<file path="src/rtl/axi_lite_accel_csr.sv">
// axi_lite_accel_csr: AXI-Lite CSR block for the matrix accelerator.
// It holds the job CFG registers and a START snapshot queue, and it launches jobs back to back.
// It also keeps a sticky DONE flag and a cycle count for each job.
// Define ACCEL_CSR_IRQ_EN to add the irq port and the IRQ_EN register at 0x08.
module axi_lite_accel_csr #(
  parameter int DATA_W    = 32,
  parameter int ADDR_W    = 32,
  parameter int NUM_CFG   = 4,
  parameter int CMD_DEPTH = 4,
  parameter int CNT_W     = 32
) (
  input  logic                      clk,
  input  logic                      rst_n,
  input  logic [ADDR_W-1:0]         s_axi_awaddr,
  input  logic                      s_axi_awvalid,
  output logic                      s_axi_awready,
  input  logic [DATA_W-1:0]         s_axi_wdata,
  input  logic                      s_axi_wvalid,
  output logic                      s_axi_wready,
  output logic                      s_axi_bvalid,
  output logic [1:0]                s_axi_bresp,
  input  logic                      s_axi_bready,
  input  logic [ADDR_W-1:0]         s_axi_araddr,
  input  logic                      s_axi_arvalid,
  output logic                      s_axi_arready,
  output logic                      s_axi_rvalid,
  output logic [DATA_W-1:0]         s_axi_rdata,
  output logic [1:0]                s_axi_rresp,
  input  logic                      s_axi_rready,
  output logic [NUM_CFG*DATA_W-1:0] core_cfg,
  output logic                      core_start,
  input  logic                      core_done
`ifdef ACCEL_CSR_IRQ_EN
  ,
  output logic                      irq
`endif
);
  localparam int QW = $clog2(CMD_DEPTH);
  localparam int CW = NUM_CFG * DATA_W;
`ifdef ACCEL_CSR_IRQ_EN
  localparam logic HAS_IRQ = 1'b1;
  logic irq_en;
`else
  localparam logic HAS_IRQ = 1'b0;
`endif
  typedef enum logic {IDLE, RUN} state_t;
  state_t state;
  logic aw_held, w_held, done;
  logic [7:0] aw_off, ar_off;
  logic [DATA_W-1:0] w_data, status, rd_val;
  logic [NUM_CFG-1:0][DATA_W-1:0] cfg;
  logic [CW-1:0] queue [CMD_DEPTH];
  logic [QW:0] wptr, rptr, count;
  logic [CNT_W-1:0] cnt, cnt_inc, cycles;
  logic full, empty, commit, wr_err, wr_ok, push, pop, rd_err;
  logic unused_addr;

  function automatic logic is_cfg(input logic [7:0] a);
    return a[1:0] == 2'b00 && a >= 8'h10 && {1'b0, a} < 9'(16 + 4 * NUM_CFG);
  endfunction

  function automatic logic is_mapped(input logic [7:0] a);
    return a == 8'h00 || a == 8'h04 || (HAS_IRQ && a == 8'h08) || a == 8'h0C || is_cfg(a);
  endfunction

  assign unused_addr   = ^{s_axi_awaddr[ADDR_W-1:8], s_axi_araddr[ADDR_W-1:8]};
  assign ar_off        = s_axi_araddr[7:0];
  assign s_axi_awready = !aw_held && !s_axi_bvalid;
  assign s_axi_wready  = !w_held && !s_axi_bvalid;
  assign s_axi_arready = !s_axi_rvalid;
  assign count         = wptr - rptr;
  assign full          = count == (QW+1)'(CMD_DEPTH);
  assign empty         = count == '0;
  assign commit        = aw_held && w_held && !s_axi_bvalid;
  assign wr_err        = !is_mapped(aw_off) || aw_off == 8'h0C || (aw_off == 8'h00 && w_data[0] && full);
  assign wr_ok         = commit && !wr_err;
  assign push          = wr_ok && aw_off == 8'h00 && w_data[0];
  assign pop           = state == IDLE && !empty;
  assign cnt_inc       = &cnt ? cnt : cnt + CNT_W'(1);
  assign status        = DATA_W'({8'(count), 4'b0, empty, full, state == RUN, done});
  assign rd_err        = !is_mapped(ar_off);

  // Read mux; misaligned and unmapped offsets fall through to zero
  always_comb begin
    rd_val = ar_off == 8'h04 ? status : ar_off == 8'h0C ? DATA_W'(cycles) : '0;
`ifdef ACCEL_CSR_IRQ_EN
    rd_val = ar_off == 8'h08 ? DATA_W'(irq_en) : rd_val;
`endif
    for (int i = 0; i < NUM_CFG; i++) rd_val = ar_off == 8'(16 + 4 * i) ? cfg[i] : rd_val;
  end

  // Write channel: independent AW/W buffers, commit one cycle after both are full, release on B handshake
  always_ff @(posedge clk) begin
    if (!rst_n) begin
      aw_held      <= 1'b0;
      w_held       <= 1'b0;
      aw_off       <= '0;
      w_data       <= '0;
      s_axi_bvalid <= 1'b0;
      s_axi_bresp  <= 2'b00;
    end else begin
      if (s_axi_awvalid && s_axi_awready) begin
        aw_held <= 1'b1;
        aw_off  <= s_axi_awaddr[7:0];
      end
      if (s_axi_wvalid && s_axi_wready) begin
        w_held <= 1'b1;
        w_data <= s_axi_wdata;
      end
      if (commit) begin
        s_axi_bvalid <= 1'b1;
        s_axi_bresp  <= wr_err ? 2'b10 : 2'b00;
      end else if (s_axi_bvalid && s_axi_bready) begin
        s_axi_bvalid <= 1'b0;
        aw_held      <= 1'b0;
        w_held       <= 1'b0;
      end
    end
  end

  // Read channel: data and response registered at the AR handshake, held until rready
  always_ff @(posedge clk) begin
    if (!rst_n) begin
      s_axi_rvalid <= 1'b0;
      s_axi_rdata  <= '0;
      s_axi_rresp  <= 2'b00;
    end else if (s_axi_arvalid && s_axi_arready) begin
      s_axi_rvalid <= 1'b1;
      s_axi_rdata  <= rd_val;
      s_axi_rresp  <= rd_err ? 2'b10 : 2'b00;
    end else if (s_axi_rvalid && s_axi_rready) begin
      s_axi_rvalid <= 1'b0;
    end
  end

  // Host-visible registers; a DONE set from the core beats a same-cycle W1C
  always_ff @(posedge clk) begin
    if (!rst_n) begin
      cfg  <= '0;
      done <= 1'b0;
`ifdef ACCEL_CSR_IRQ_EN
      irq_en <= 1'b0;
      irq    <= 1'b0;
`endif
    end else begin
      for (int i = 0; i < NUM_CFG; i++) if (wr_ok && aw_off == 8'(16 + 4 * i)) cfg[i] <= w_data;
      done <= (state == RUN && core_done) || (done && !(wr_ok && aw_off == 8'h04 && w_data[0]));
`ifdef ACCEL_CSR_IRQ_EN
      if (wr_ok && aw_off == 8'h08) irq_en <= w_data[0];
      irq <= irq_en && done;
`endif
    end
  end

  // Each accepted START snapshots the CFG registers as they stand in the commit cycle
  always_ff @(posedge clk) if (push) queue[wptr[QW-1:0]] <= cfg;

  // Launch FSM: pop and pulse core_start from IDLE, then count RUN cycles until core_done
  always_ff @(posedge clk) begin
    if (!rst_n) begin
      state      <= IDLE;
      wptr       <= '0;
      rptr       <= '0;
      core_cfg   <= '0;
      core_start <= 1'b0;
      cnt        <= '0;
      cycles     <= '0;
    end else begin
      core_start <= pop;
      if (push) wptr <= wptr + (QW+1)'(1);
      if (pop) begin
        rptr     <= rptr + (QW+1)'(1);
        core_cfg <= queue[rptr[QW-1:0]];
        cnt      <= '0;
        state    <= RUN;
      end
      if (state == RUN) begin
        cnt <= cnt_inc;
        if (core_done) begin
          cycles <= cnt_inc;
          state  <= IDLE;
        end
      end
    end
  end
endmodule

</file>
<file path="config.mk">
export PLATFORM = asap7
export DESIGN_NAME = axi_lite_accel_csr
export DESIGN_NICKNAME = d
export VERILOG_FILES = /design/src/rtl/axi_lite_accel_csr.sv
export SDC_FILE = /design/constraint.sdc
export NUM_CORES = 1
export LEC_CHECK = 0
export BUFFER_PORTS_ARGS = -buffer_cell BUFx2_ASAP7_75t_R
export CAP_MARGIN = 30
export CORE_MARGIN = 1
export CORE_UTILIZATION = 55
export CORNER = TC
export CTS_CLUSTER_SIZE = 28
export DETAILED_ROUTE_END_ITERATION = 16
export GPL_TIMING_DRIVEN = 0
export PLACE_DENSITY = 0.75
export SLEW_MARGIN = 20
export SYNTH_ARGS = -nofsm -noshare
export SYNTH_HDL_FRONTEND = slang
export SYNTH_SLANG_ARGS = --single-unit
</file>
<file path="constraint.sdc">
# times in ps, capacitances in fF
create_clock -name clk -period 1250 [get_ports clk]
set_clock_uncertainty 10 [all_clocks]
set_input_delay 125 -clock clk [delete_from_list [all_inputs] [get_ports clk]]
set_output_delay 125 -clock clk [all_outputs]
set_load 5 [all_outputs]
</file>
==> results of run 1 <==
==> report_power, final <==
group	total, uW	switching (uW)	internal (uW)
clock network	645	305	340
logic	795	448	346
registers	1100	68.3	1030
==> registers in the layout, summed over array words and instances, names as in the netlist, 3 cells and up <==
| signal | count |
|---|---|
| wptr | 3 |
| core_cfg | 128 |
| queue | 512 |
| w_data | 32 |
| s_axi_rdata | 32 |
| cfg | 128 |
| rptr | 3 |
| cnt | 32 |
| aw_off | 8 |
| cycles | 32 |
==> metal layers <==
metal,track usage,up-vias,share of wire
M3,0.299,3019,0.48
M2,0.345,23501,0.36
M6,0,0,0.00039
M5,0.0300,8,0.031
M1,-,15293,-
M7,0,-,0
M4,0.0467,336,0.13
==> cell usage after synthesis (7+ instances only) <==
cell type	number
DFFHQNx1	919
INVx1	585
NAND2x1	563
AOI22x1	512
OA211x2	463
BUFx2	369
OR3x1	174
AND3x1	151
AO21x1	109
BUFx3	98
OA21x2	68
OAI21x1	45
NOR2x1	27
AND2x2	25
AO22x1	22
OR2x2	19
OR4x1	18
OAI22x1	16
XNOR2x2	16
AO32x1	15
BUFx12f	13
AO221x1	9
AND4x1	8
OR5x1	8
AO32x2	7
BUFx4f	7
==> stage by stage <==
step           setup slack [ps]  hold slack [ps]   util  cell area (um^2)  power, uW
3_5_place_dp                652             42.1  0.577               616       1920
2_1_floorplan               800             39.4      -               591       1750
5_1_grt                     624             29.7  0.597               638       2600
6_report                    646             35.3  0.597               638       2540
3_3_place_gp                651             41.6  0.577               616       1910
4_1_cts                     650             29.0  0.597               638       2540
==> cells in the final DEF, fill, tap and decap left out, types with 7 or more instances in the layout <==
| cell type | count |
|---|---|
| DFFHQNx1 | 919 |
| BUFx2 | 598 |
| INVx1 | 585 |
| NAND2x1 | 563 |
| AOI22x1 | 512 |
| OA211x2 | 463 |
| OR3x1 | 174 |
| AND3x1 | 151 |
| AO21x1 | 109 |
| BUFx3 | 98 |
| OA21x2 | 68 |
| OAI21x1 | 45 |
| BUFx16f | 45 |
| NOR2x1 | 27 |
| AND2x2 | 25 |
| AO22x1 | 22 |
| OR2x2 | 19 |
| OR4x1 | 18 |
| BUFx4f | 17 |
| XNOR2x2 | 16 |
| OAI22x1 | 16 |
| AO32x1 | 15 |
| BUFx12f | 13 |
| BUFx10 | 12 |
| AO221x1 | 9 |
| OR5x1 | 8 |
| AND4x1 | 8 |
| AO32x2 | 7 |
| INVx3 | 7 |
==> area by class of cell <==
class                      count  area [um^2]
timing repair buffer         221         16.1
tap                          303         8.84
sequential                   919          268
clock inverter                 8        0.889
clock buffer                  82         20.4
buffer                       492         40.4
tie                            2       0.0875
fill                        5548          431
inverter                     586         25.6
multi-input combinational   2322          257
==> worst max-delay path by stage <==
stage,from,endpoint,slack [ps],cells after the start
floorplan,rptr[0],queue[3][100],800,12
global placement,rptr[0],core_cfg[80],651,13
detailed placement,rptr[0],core_cfg[79],652,13
CTS,rptr[0],core_cfg[77],650,13
global route,rptr[0],core_cfg[78],624,13
finish,rptr[0],core_cfg[76],646,13
==> worst max-delay path, cell delays in order (launching register included) <==
cell,delay (ps)
DFFHQNx1,82
INVx1,38
BUFx2,53
BUFx2,50
NAND2x1,18
FAx1,26
XNOR2x2,46
XOR2x2,37
AO21x1,29
BUFx3,33
BUFx3,46
BUFx3,43
NAND2x1,16
AND3x1,26
==> cell families (layout without fill, tap and decap cells) <==
group           count (synthesis)  count (layout)  synth area share
buf+inv                      1078            1389             0.112
simple gates                 1006            1006             0.151
flops                         919             919             0.453
other cells                     1               2         0.0000740
xor+xnor                       19              19           0.00518
compound gates               1296            1296             0.279
fa+ha+maj                       1               1          0.000345
==> impl_metrics.yaml, run 1 <==
final_layout:
  syn_to_final_growth_pct: 7.82
  finalNonFillerCells: 4935
  layout-drive-gt1-share: 0.308
  antennaDiodeCount: 0
  fin_nets: 4697
global_routing:
  grt_util_all_layers: 0.147
  globalRoute.totalOverflow: 0
  grt_pass1_vias: 35934
  grt_max_degree: 25
  grt_pass1_wl_mm: 22.0
route:
  drtIter0Drc: 947
  drt-total-wl_mm: 15.5
  ant_nets: 0
  m4_wirelength_mm: 2.02
  vias: 42157
  wl_m2_mm: 5.52
  wl_m3_mm: 7.50
  drt_pass1_iterations: 5
  drc: 0
  viasPerCell: 8.54
  wl_per_cell_um: 3.15
floorplanning:
  placement_rows: 121
  die_area_um2: 1210
  initial_core_util: 0.553
  num_io_pins: 274
  die_width_um: 34.8
  die_y_um: 34.8
  core_area_um2: 1070
timing:
  setup_viol: 0
  relSlewSlack: 0.671
  rsz0062_at_grt: "no"
  slew_violations: 0
  fin_tns_setup_ps: 0
  period_minus_slack_ps: 604
  final.period_utilization: 0.483
  worstMarginPinSlew_ps: 105
  max_freq_mhz: 1660
  finalHoldViolations: 0
worst_setup_path:
  cp.arrival_ps: 680
  start_kind: "flop"
  r2r_slack_ps: 646
  worst_setup_path_end_kind: "flop"
  criticalPathCategory: "reg -> reg"
  crit_fanout: 10
  timing.rr.start: "rptr[0]"
  r2r-end: "core_cfg[76]"
  reg2reg_depth: 13
  required_ps: 1327
placement:
  portBuffers: 221
  gp_congestion: 0.628
  dp_cells: 4845
  place_hpwl_mm: 11.6
clocking:
  clk_pin_slew_ps: 18
  cts-root-buf: "BUFx8"
  ctsHoldBuffers: 0
  cts_tree: "done"
  cts_made_buffers: 48
  postCtsSetupRepairBufs: 0
  cts_buffer_depth: 3
  cts.sink_count: 919
  htree_levels: 2
  clk_latency_ps: 110
  cts_resized: 0
yosys:
  synth_ff_type: "DFFHQNx1"
  yosysSeqAreaShare: 0.453
  synth_cell_type_count: 47
  syn_inst: 4320
  synth-async-reset-ratio: 0
  yosysTopAreaCellShare: 0.453
  synthTopCellsByArea: "DFFHQNx1, AOI22x1, OA211x2"
  yosys.area.top_type: "DFFHQNx1"
  syn-cell-area_um2: 591
  ys_warn_count: 1
  ys_seq_elements: 919
  syn_avg_cell_area_um2: 0.137
status:
  status: "finished, final reports clean"
pwr:
  p_per_area_nw_per_um2: 3980
  peakVddDrop_mv: 2.60
  leakage_uw: 0.630
hold_path:
  hp-class: "in -> reg"
  worstHoldStart: "s_axi_rready"
  holdPathStages: 3
  hold_end: "s_axi_rvalid"
run:
  max_cap_violations: 0
Note: power is estimated with default switching activity, not from simulation.
==> run 2, diff against run 1 <==
Clock period 1250 ps to 580 ps, I/O delays scaled along.
==> run 2 against run 1 <==
  * Critical endpoint unchanged
  * Flip-flop and latch count unchanged
  * Critical path type unchanged
  * Critical path depth decreased by 1
  * Setup slack got worse by 610 ps
  * Design area increased by 1.1%
  * Routed wire length increased by 0.19%
==> impl_metrics.yaml, run 2 (synthesis gave the netlist of run 1 again) <==
worst_setup_path:
  crit_family: "buffers and inverters"
  cp-startpoint: "rptr[0]"
  worst_setup_path_end_kind: "flop"
  reg2reg_depth: 12
  cpMaxStageDelayCell: "DFFHQNx2"
  cp_slowest_stage_delay_ps: 81
  timing.rr.start: "rptr[0]"
  r2r_slack_ps: 31
  start_kind: "flop"
  path_buf_inv: 5
  crit_fanout: 19
  cp.arrival_ps: 625
  criticalPathCategory: "reg -> reg"
  path_cells: "INVx1, BUFx3, NAND2x1, FAx1, XNOR2x2, XOR2x2, AO21x1, BUFx3, BUFx3, BUFx3, NAND2x1, AND3x1"
  required_ps: 656
  r2r-end: "core_cfg[76]"
  crit_top_cell: "BUFx3"
timing:
  final.period_utilization: 0.946
  setup_viol: 0
  slew_violations: 0
  finalHoldViolations: 0
  max_freq_mhz: 1820
  worstMarginPinSlew_ps: 99.1
  rsz0062_at_grt: "no"
  period_minus_slack_ps: 549
  relSlewSlack: 0.690
clocking:
  cts.sink_count: 919
  clk_latency_ps: 110
  htree_levels: 2
  cts_buffer_depth: 3
  cts_made_buffers: 48
  cts-root-buf: "BUFx8"
  postCtsSetupRepairBufs: 0
  cts_tree: "done"
  clk_pin_slew_ps: 18
floorplanning:
  die_area_um2: 1210
  placement_rows: 121
  core_area_um2: 1070
  die_y_um: 34.8
  initial_core_util: 0.553
  die_width_um: 34.8
  num_io_pins: 274
route:
  wl_m2_mm: 5.50
  wl_m3_mm: 7.57
  drt_pass1_iterations: 5
  ant_nets: 0
  m4_wirelength_mm: 2.03
  drtIter0Drc: 1052
  wl_per_cell_um: 3.09
  drt-total-wl_mm: 15.6
  drc: 0
  viasPerCell: 8.43
  vias: 42452
status:
  status: "finished, final reports clean"
pwr:
  pwr-share-clk: 0.254
  pwr-share-comb: 0.315
  internal-power_uw: 3710
  p_sw_uw: 1770
  p_per_area_nw_per_um2: 8500
  peakVddDrop_mv: 5.64
  leakage_uw: 0.637
  seqPwrFrac: 0.431
  swShare: 0.324
run:
  max_cap_violations: 0
global_routing:
  grt_max_degree: 25
  globalRoute.totalOverflow: 0
  grt_pass1_vias: 36440
  grt_util_all_layers: 0.148
  grt_pass1_wl_mm: 22.2
hold_path:
  hold_end: "aw_held"
  holdPathStages: 5
  worstHoldStart: "s_axi_bready"
  hp-class: "in -> reg"
final_layout:
  syn_to_final_growth_pct: 9.05
  fin_nets: 4796
  final_common_cell: "DFFHQNx1"
  final_util: 0.603
  layout-drive-gt1-share: 0.322
  largest_register_ff_count: 512
  antennaDiodeCount: 0
  design_area_um2: 645
  layout_common_cells: "DFFHQNx1, BUFx2, INVx1, NAND2x1, AOI22x1"
placement:
  place_hpwl_mm: 11.6
  portBuffers: 221
  dpl_cell_area_um2: 616
  gp_congestion: 0.628
## run 2: final cells by class
| type | instances | area [um^2] |
|---|---|---|
| plain buffers | 491 | 40.4 |
| repair buffers | 321 | 23.4 |
| flip-flops and latches | 919 | 268 |
| clock inverters | 8 | 0.889 |
| clock buffers | 82 | 20.4 |
| multi-input cells | 2322 | 257 |
| inverters | 586 | 25.6 |
| fillers | 5531 | 424 |
| well taps | 303 | 8.84 |
| tie cells | 2 | 0.0875 |
## run 2: repair_timing
item / in CTS / in global routing
hold endpoints to repair: 59 / 0
endpoints found under the setup margin: 178 / 157
gates resized for setup: 2 / 0
hold buffers: 100 / 0
## run 2: power groups by stage
stage / Clock [uW] / Combinational, uW / Sequential, uW
floorplan: 0 / 1370 / 2410
global placement: 0 / 1700 / 2430
detailed placement: 0 / 1700 / 2430
CTS: 1390 / 1720 / 2370
global route: 1440 / 1790 / 2370
finish: 1390 / 1730 / 2360
## run 2: metal layers
layer / up-vias / share of wire / track usage
M1: 15491 / - / -
M2: 23629 / 0.35 / 0.346
M3: 3003 / 0.49 / 0.302
M4: 320 / 0.13 / 0.0464
M5: 7 / 0.029 / 0.0283
M6: 2 / 0.00077 / 0
M7: - / 0 / 0
## run 2: worst max-delay path by stage
stage	to	slack [ps]	cells after the start
floorplan	queue[3][100]	130	12
global placement	core_cfg[80]	-19	13
detailed placement	core_cfg[79]	-18	13
CTS	core_cfg[77]	4	13
global route	core_cfg[78]	7	12
finish	core_cfg[76]	31	12
## run 2: through the flow
stage	TNS (ps)	worst slack (ps)	total power, uW	instances	hold slack (ps)
2_1_floorplan	0	130	3780	4321	39.4
3_5_place_dp	-1053	-17.7	4130	4845	42.1
6_report	0	31.3	5480	5034	6.14
3_3_place_gp	-1305	-18.6	4130	4845	41.6
5_1_grt	0	6.85	5610	5034	1.81
4_1_cts	0	3.98	5480	5035	0.0245
## run 2: worst register-to-register path: cells and delay by family (launching register included)
family | cells | stage delay, ps
AOI/OAI and AO/OA | 1 | 30
and+or+nand+nor | 3 | 71
adders and majority gates | 1 | 27
DFF | 1 | 81
xor gates and xnor gates | 2 | 83
buffers and inverters | 5 | 229
==> run 3, diff against run 2 <==
Settings changed: CORE_ASPECT_RATIO set to 1.4, PLACE_DENSITY 0.75 to unset, PLACE_DENSITY_LB_ADDON set to 0.3.
==> run 3 against run 2 <==
  * Sequential share of layout area up 0.13 points
  * Cell count rose by 0.64%
  * Setup slack gained 3.1 ps
  * Sequential power about the same
  * Count of clock-buffer cells in the layout shrank 18
  * Flip-flop and latch count unchanged
  * Register-to-register slack improved by 3 ps
  * First-iteration DRC count is 1.2% lower
  * Routed wire length decreased by 0.81%
  * Clock power shrank 9%
==> impl_metrics.yaml, run 3 (synthesis gave the netlist of run 1 again) <==
route:
  ant_nets: 0
  drt_pass1_iterations: 6
  drt-total-wl_mm: 15.4
  wl_per_cell_um: 3.05
  viasPerCell: 8.19
  drc: 0
  drtIter0Drc: 1039
  vias: 41511
final_layout:
  antennaDiodeCount: 0
  final_common_cell: "DFFHQNx1"
  finalNonFillerCells: 5066
  syn_to_final_growth_pct: 8.71
  design_area_um2: 643
  nFillCells: 5520
  layout_common_cells: "DFFHQNx1, BUFx2, INVx1, NAND2x1, AOI22x1"
  ff_latch_area_um2: 268
  largest_register_ff_count: 512
  multi_input_area_um2: 257
  layout-drive-gt1-share: 0.319
  fin_nets: 4781
timing:
  slew_violations: 0
  setup_viol: 0
  finalHoldWorstSlack_ps: 5.05
  rsz0062_at_grt: "no"
  setup_slack_ps: 34.3
  max_freq_mhz: 1830
  finalHoldViolations: 0
  worstMarginPinSlew_ps: 110
  period_minus_slack_ps: 546
  relSlewSlack: 0.655
  final.period_utilization: 0.941
pwr:
  leakage_uw: 0.632
  pwr-share-clk: 0.238
  peakVddDrop_mv: 3.04
  internal-power_uw: 3590
  p_sw_uw: 1750
  swShare: 0.328
  p_per_area_nw_per_um2: 8320
  seqPwrFrac: 0.441
  pwr-share-comb: 0.321
hold_path:
  hp-class: "in -> reg"
floorplanning:
  num_io_pins: 274
  initial_core_util: 0.554
  die_y_um: 40.8
  die_area_um2: 1210
  core_area_um2: 1070
  placement_rows: 143
  die_width_um: 29.7
placement:
  gp_congestion: 0.654
  dpl_cell_area_um2: 618
  place_hpwl_mm: 11.7
  dp_cells: 4900
  place_ws_ps: -5.24
  portBuffers: 221
worst_setup_path:
  required_ps: 656
  worst_setup_path_end_kind: "flop"
  cp.arrival_ps: 622
  start_kind: "flop"
  criticalPathCategory: "reg -> reg"
  crit_fanout: 19
global_routing:
  grt_max_degree: 28
  grt_pass1_wl_mm: 22.0
  globalRoute.totalOverflow: 0
  grt_pass1_vias: 36117
  grt_util_all_layers: 0.148
clocking:
  postCtsSetupRepairBufs: 0
  cts-root-buf: "BUFx8"
  cts.sink_count: 919
  cts_buffer_depth: 3
  cts_tree: "done"
  htree_levels: 2
  clk_pin_slew_ps: 23
  clk_latency_ps: 105
  cts_made_buffers: 44
status:
  status: "finished, final reports clean"
run:
  max_cap_violations: 0
==> run 3: changes by cell type in the layout (fill, tap and decap cells not counted), sizes merged <==
cell / previous run / this run
INV: 593 / 599
BUF: 894 / 865
==> run 3: path summary, 6_finish.rpt <==
kind,slack [ps],depth (start not counted),startpoint,to
worst max-delay path,34,12,rptr[0],core_cfg[14]
worst min-delay path,5,4,core_done,cycles[0]
worst max register to register,34,12,rptr[0],core_cfg[14]
worst min register to register,42,1,queue[3][78],queue[3][78]
==> run 3: final cells by class <==
cell class,count,area share
well taps,358,0.0162
clock inverters,14,0.00220
plain buffers,491,0.0628
clock buffers,64,0.0265
tie cells,2,0.000136
repair buffers,310,0.0351
multi-input cells,2322,0.400
inverters,586,0.0399
flip-flops and latches,919,0.417
==> run 3: metal layers <==
layer  GRT usage  vias up  wire, um
M1             -    15453         -
M2         0.331    22755      5150
M3         0.316     2992      7730
M4        0.0399      301      2010
M5        0.0330       10       523
M6             0        0        11
M7             0        -         0
==> run 3: repair_timing <==
action / CTS / global route
hold endpoints to repair: 44 / 1
gates cloned: 0 / 0
gates resized for setup: 1 / 0
pin swaps: 0 / 0
hold buffers: 88 / 1
setup endpoints to repair: 95 / 158
==> run 3: metrics by stage <==
| step | utilization | TNS (ps) | power, uW |
|---|---|---|---|
| detailed placement | 0.579 | -128 | 4130 |
| global route | 0.602 | 0 | 5470 |
| floorplan | - | 0 | 3780 |
| finish | 0.602 | 0 | 5350 |
| global placement | 0.579 | -38.8 | 4120 |
| CTS | 0.602 | 0 | 5350 |
==> run 3: power groups by stage <==
stage	Combinational [uW]	Sequential [uW]	Clock, uW
final	1710	2360	1270
after floorplan	1370	2410	0
after CTS	1710	2370	1270
after global placement	1690	2430	0
after global routing	1780	2370	1320
after detailed placement	1700	2430	0
==> run 3: worst max-delay path, cell delays in order (launching register included) <==
cell      delay, ps
DFFHQNx1         75
INVx1            39
BUFx3            56
NAND2x1          22
FAx1             27
XNOR2x2          44
XOR2x2           38
AO21x1           29
BUFx3            32
BUFx3            40
BUFx3            47
NAND2x1          16
AND3x1           26
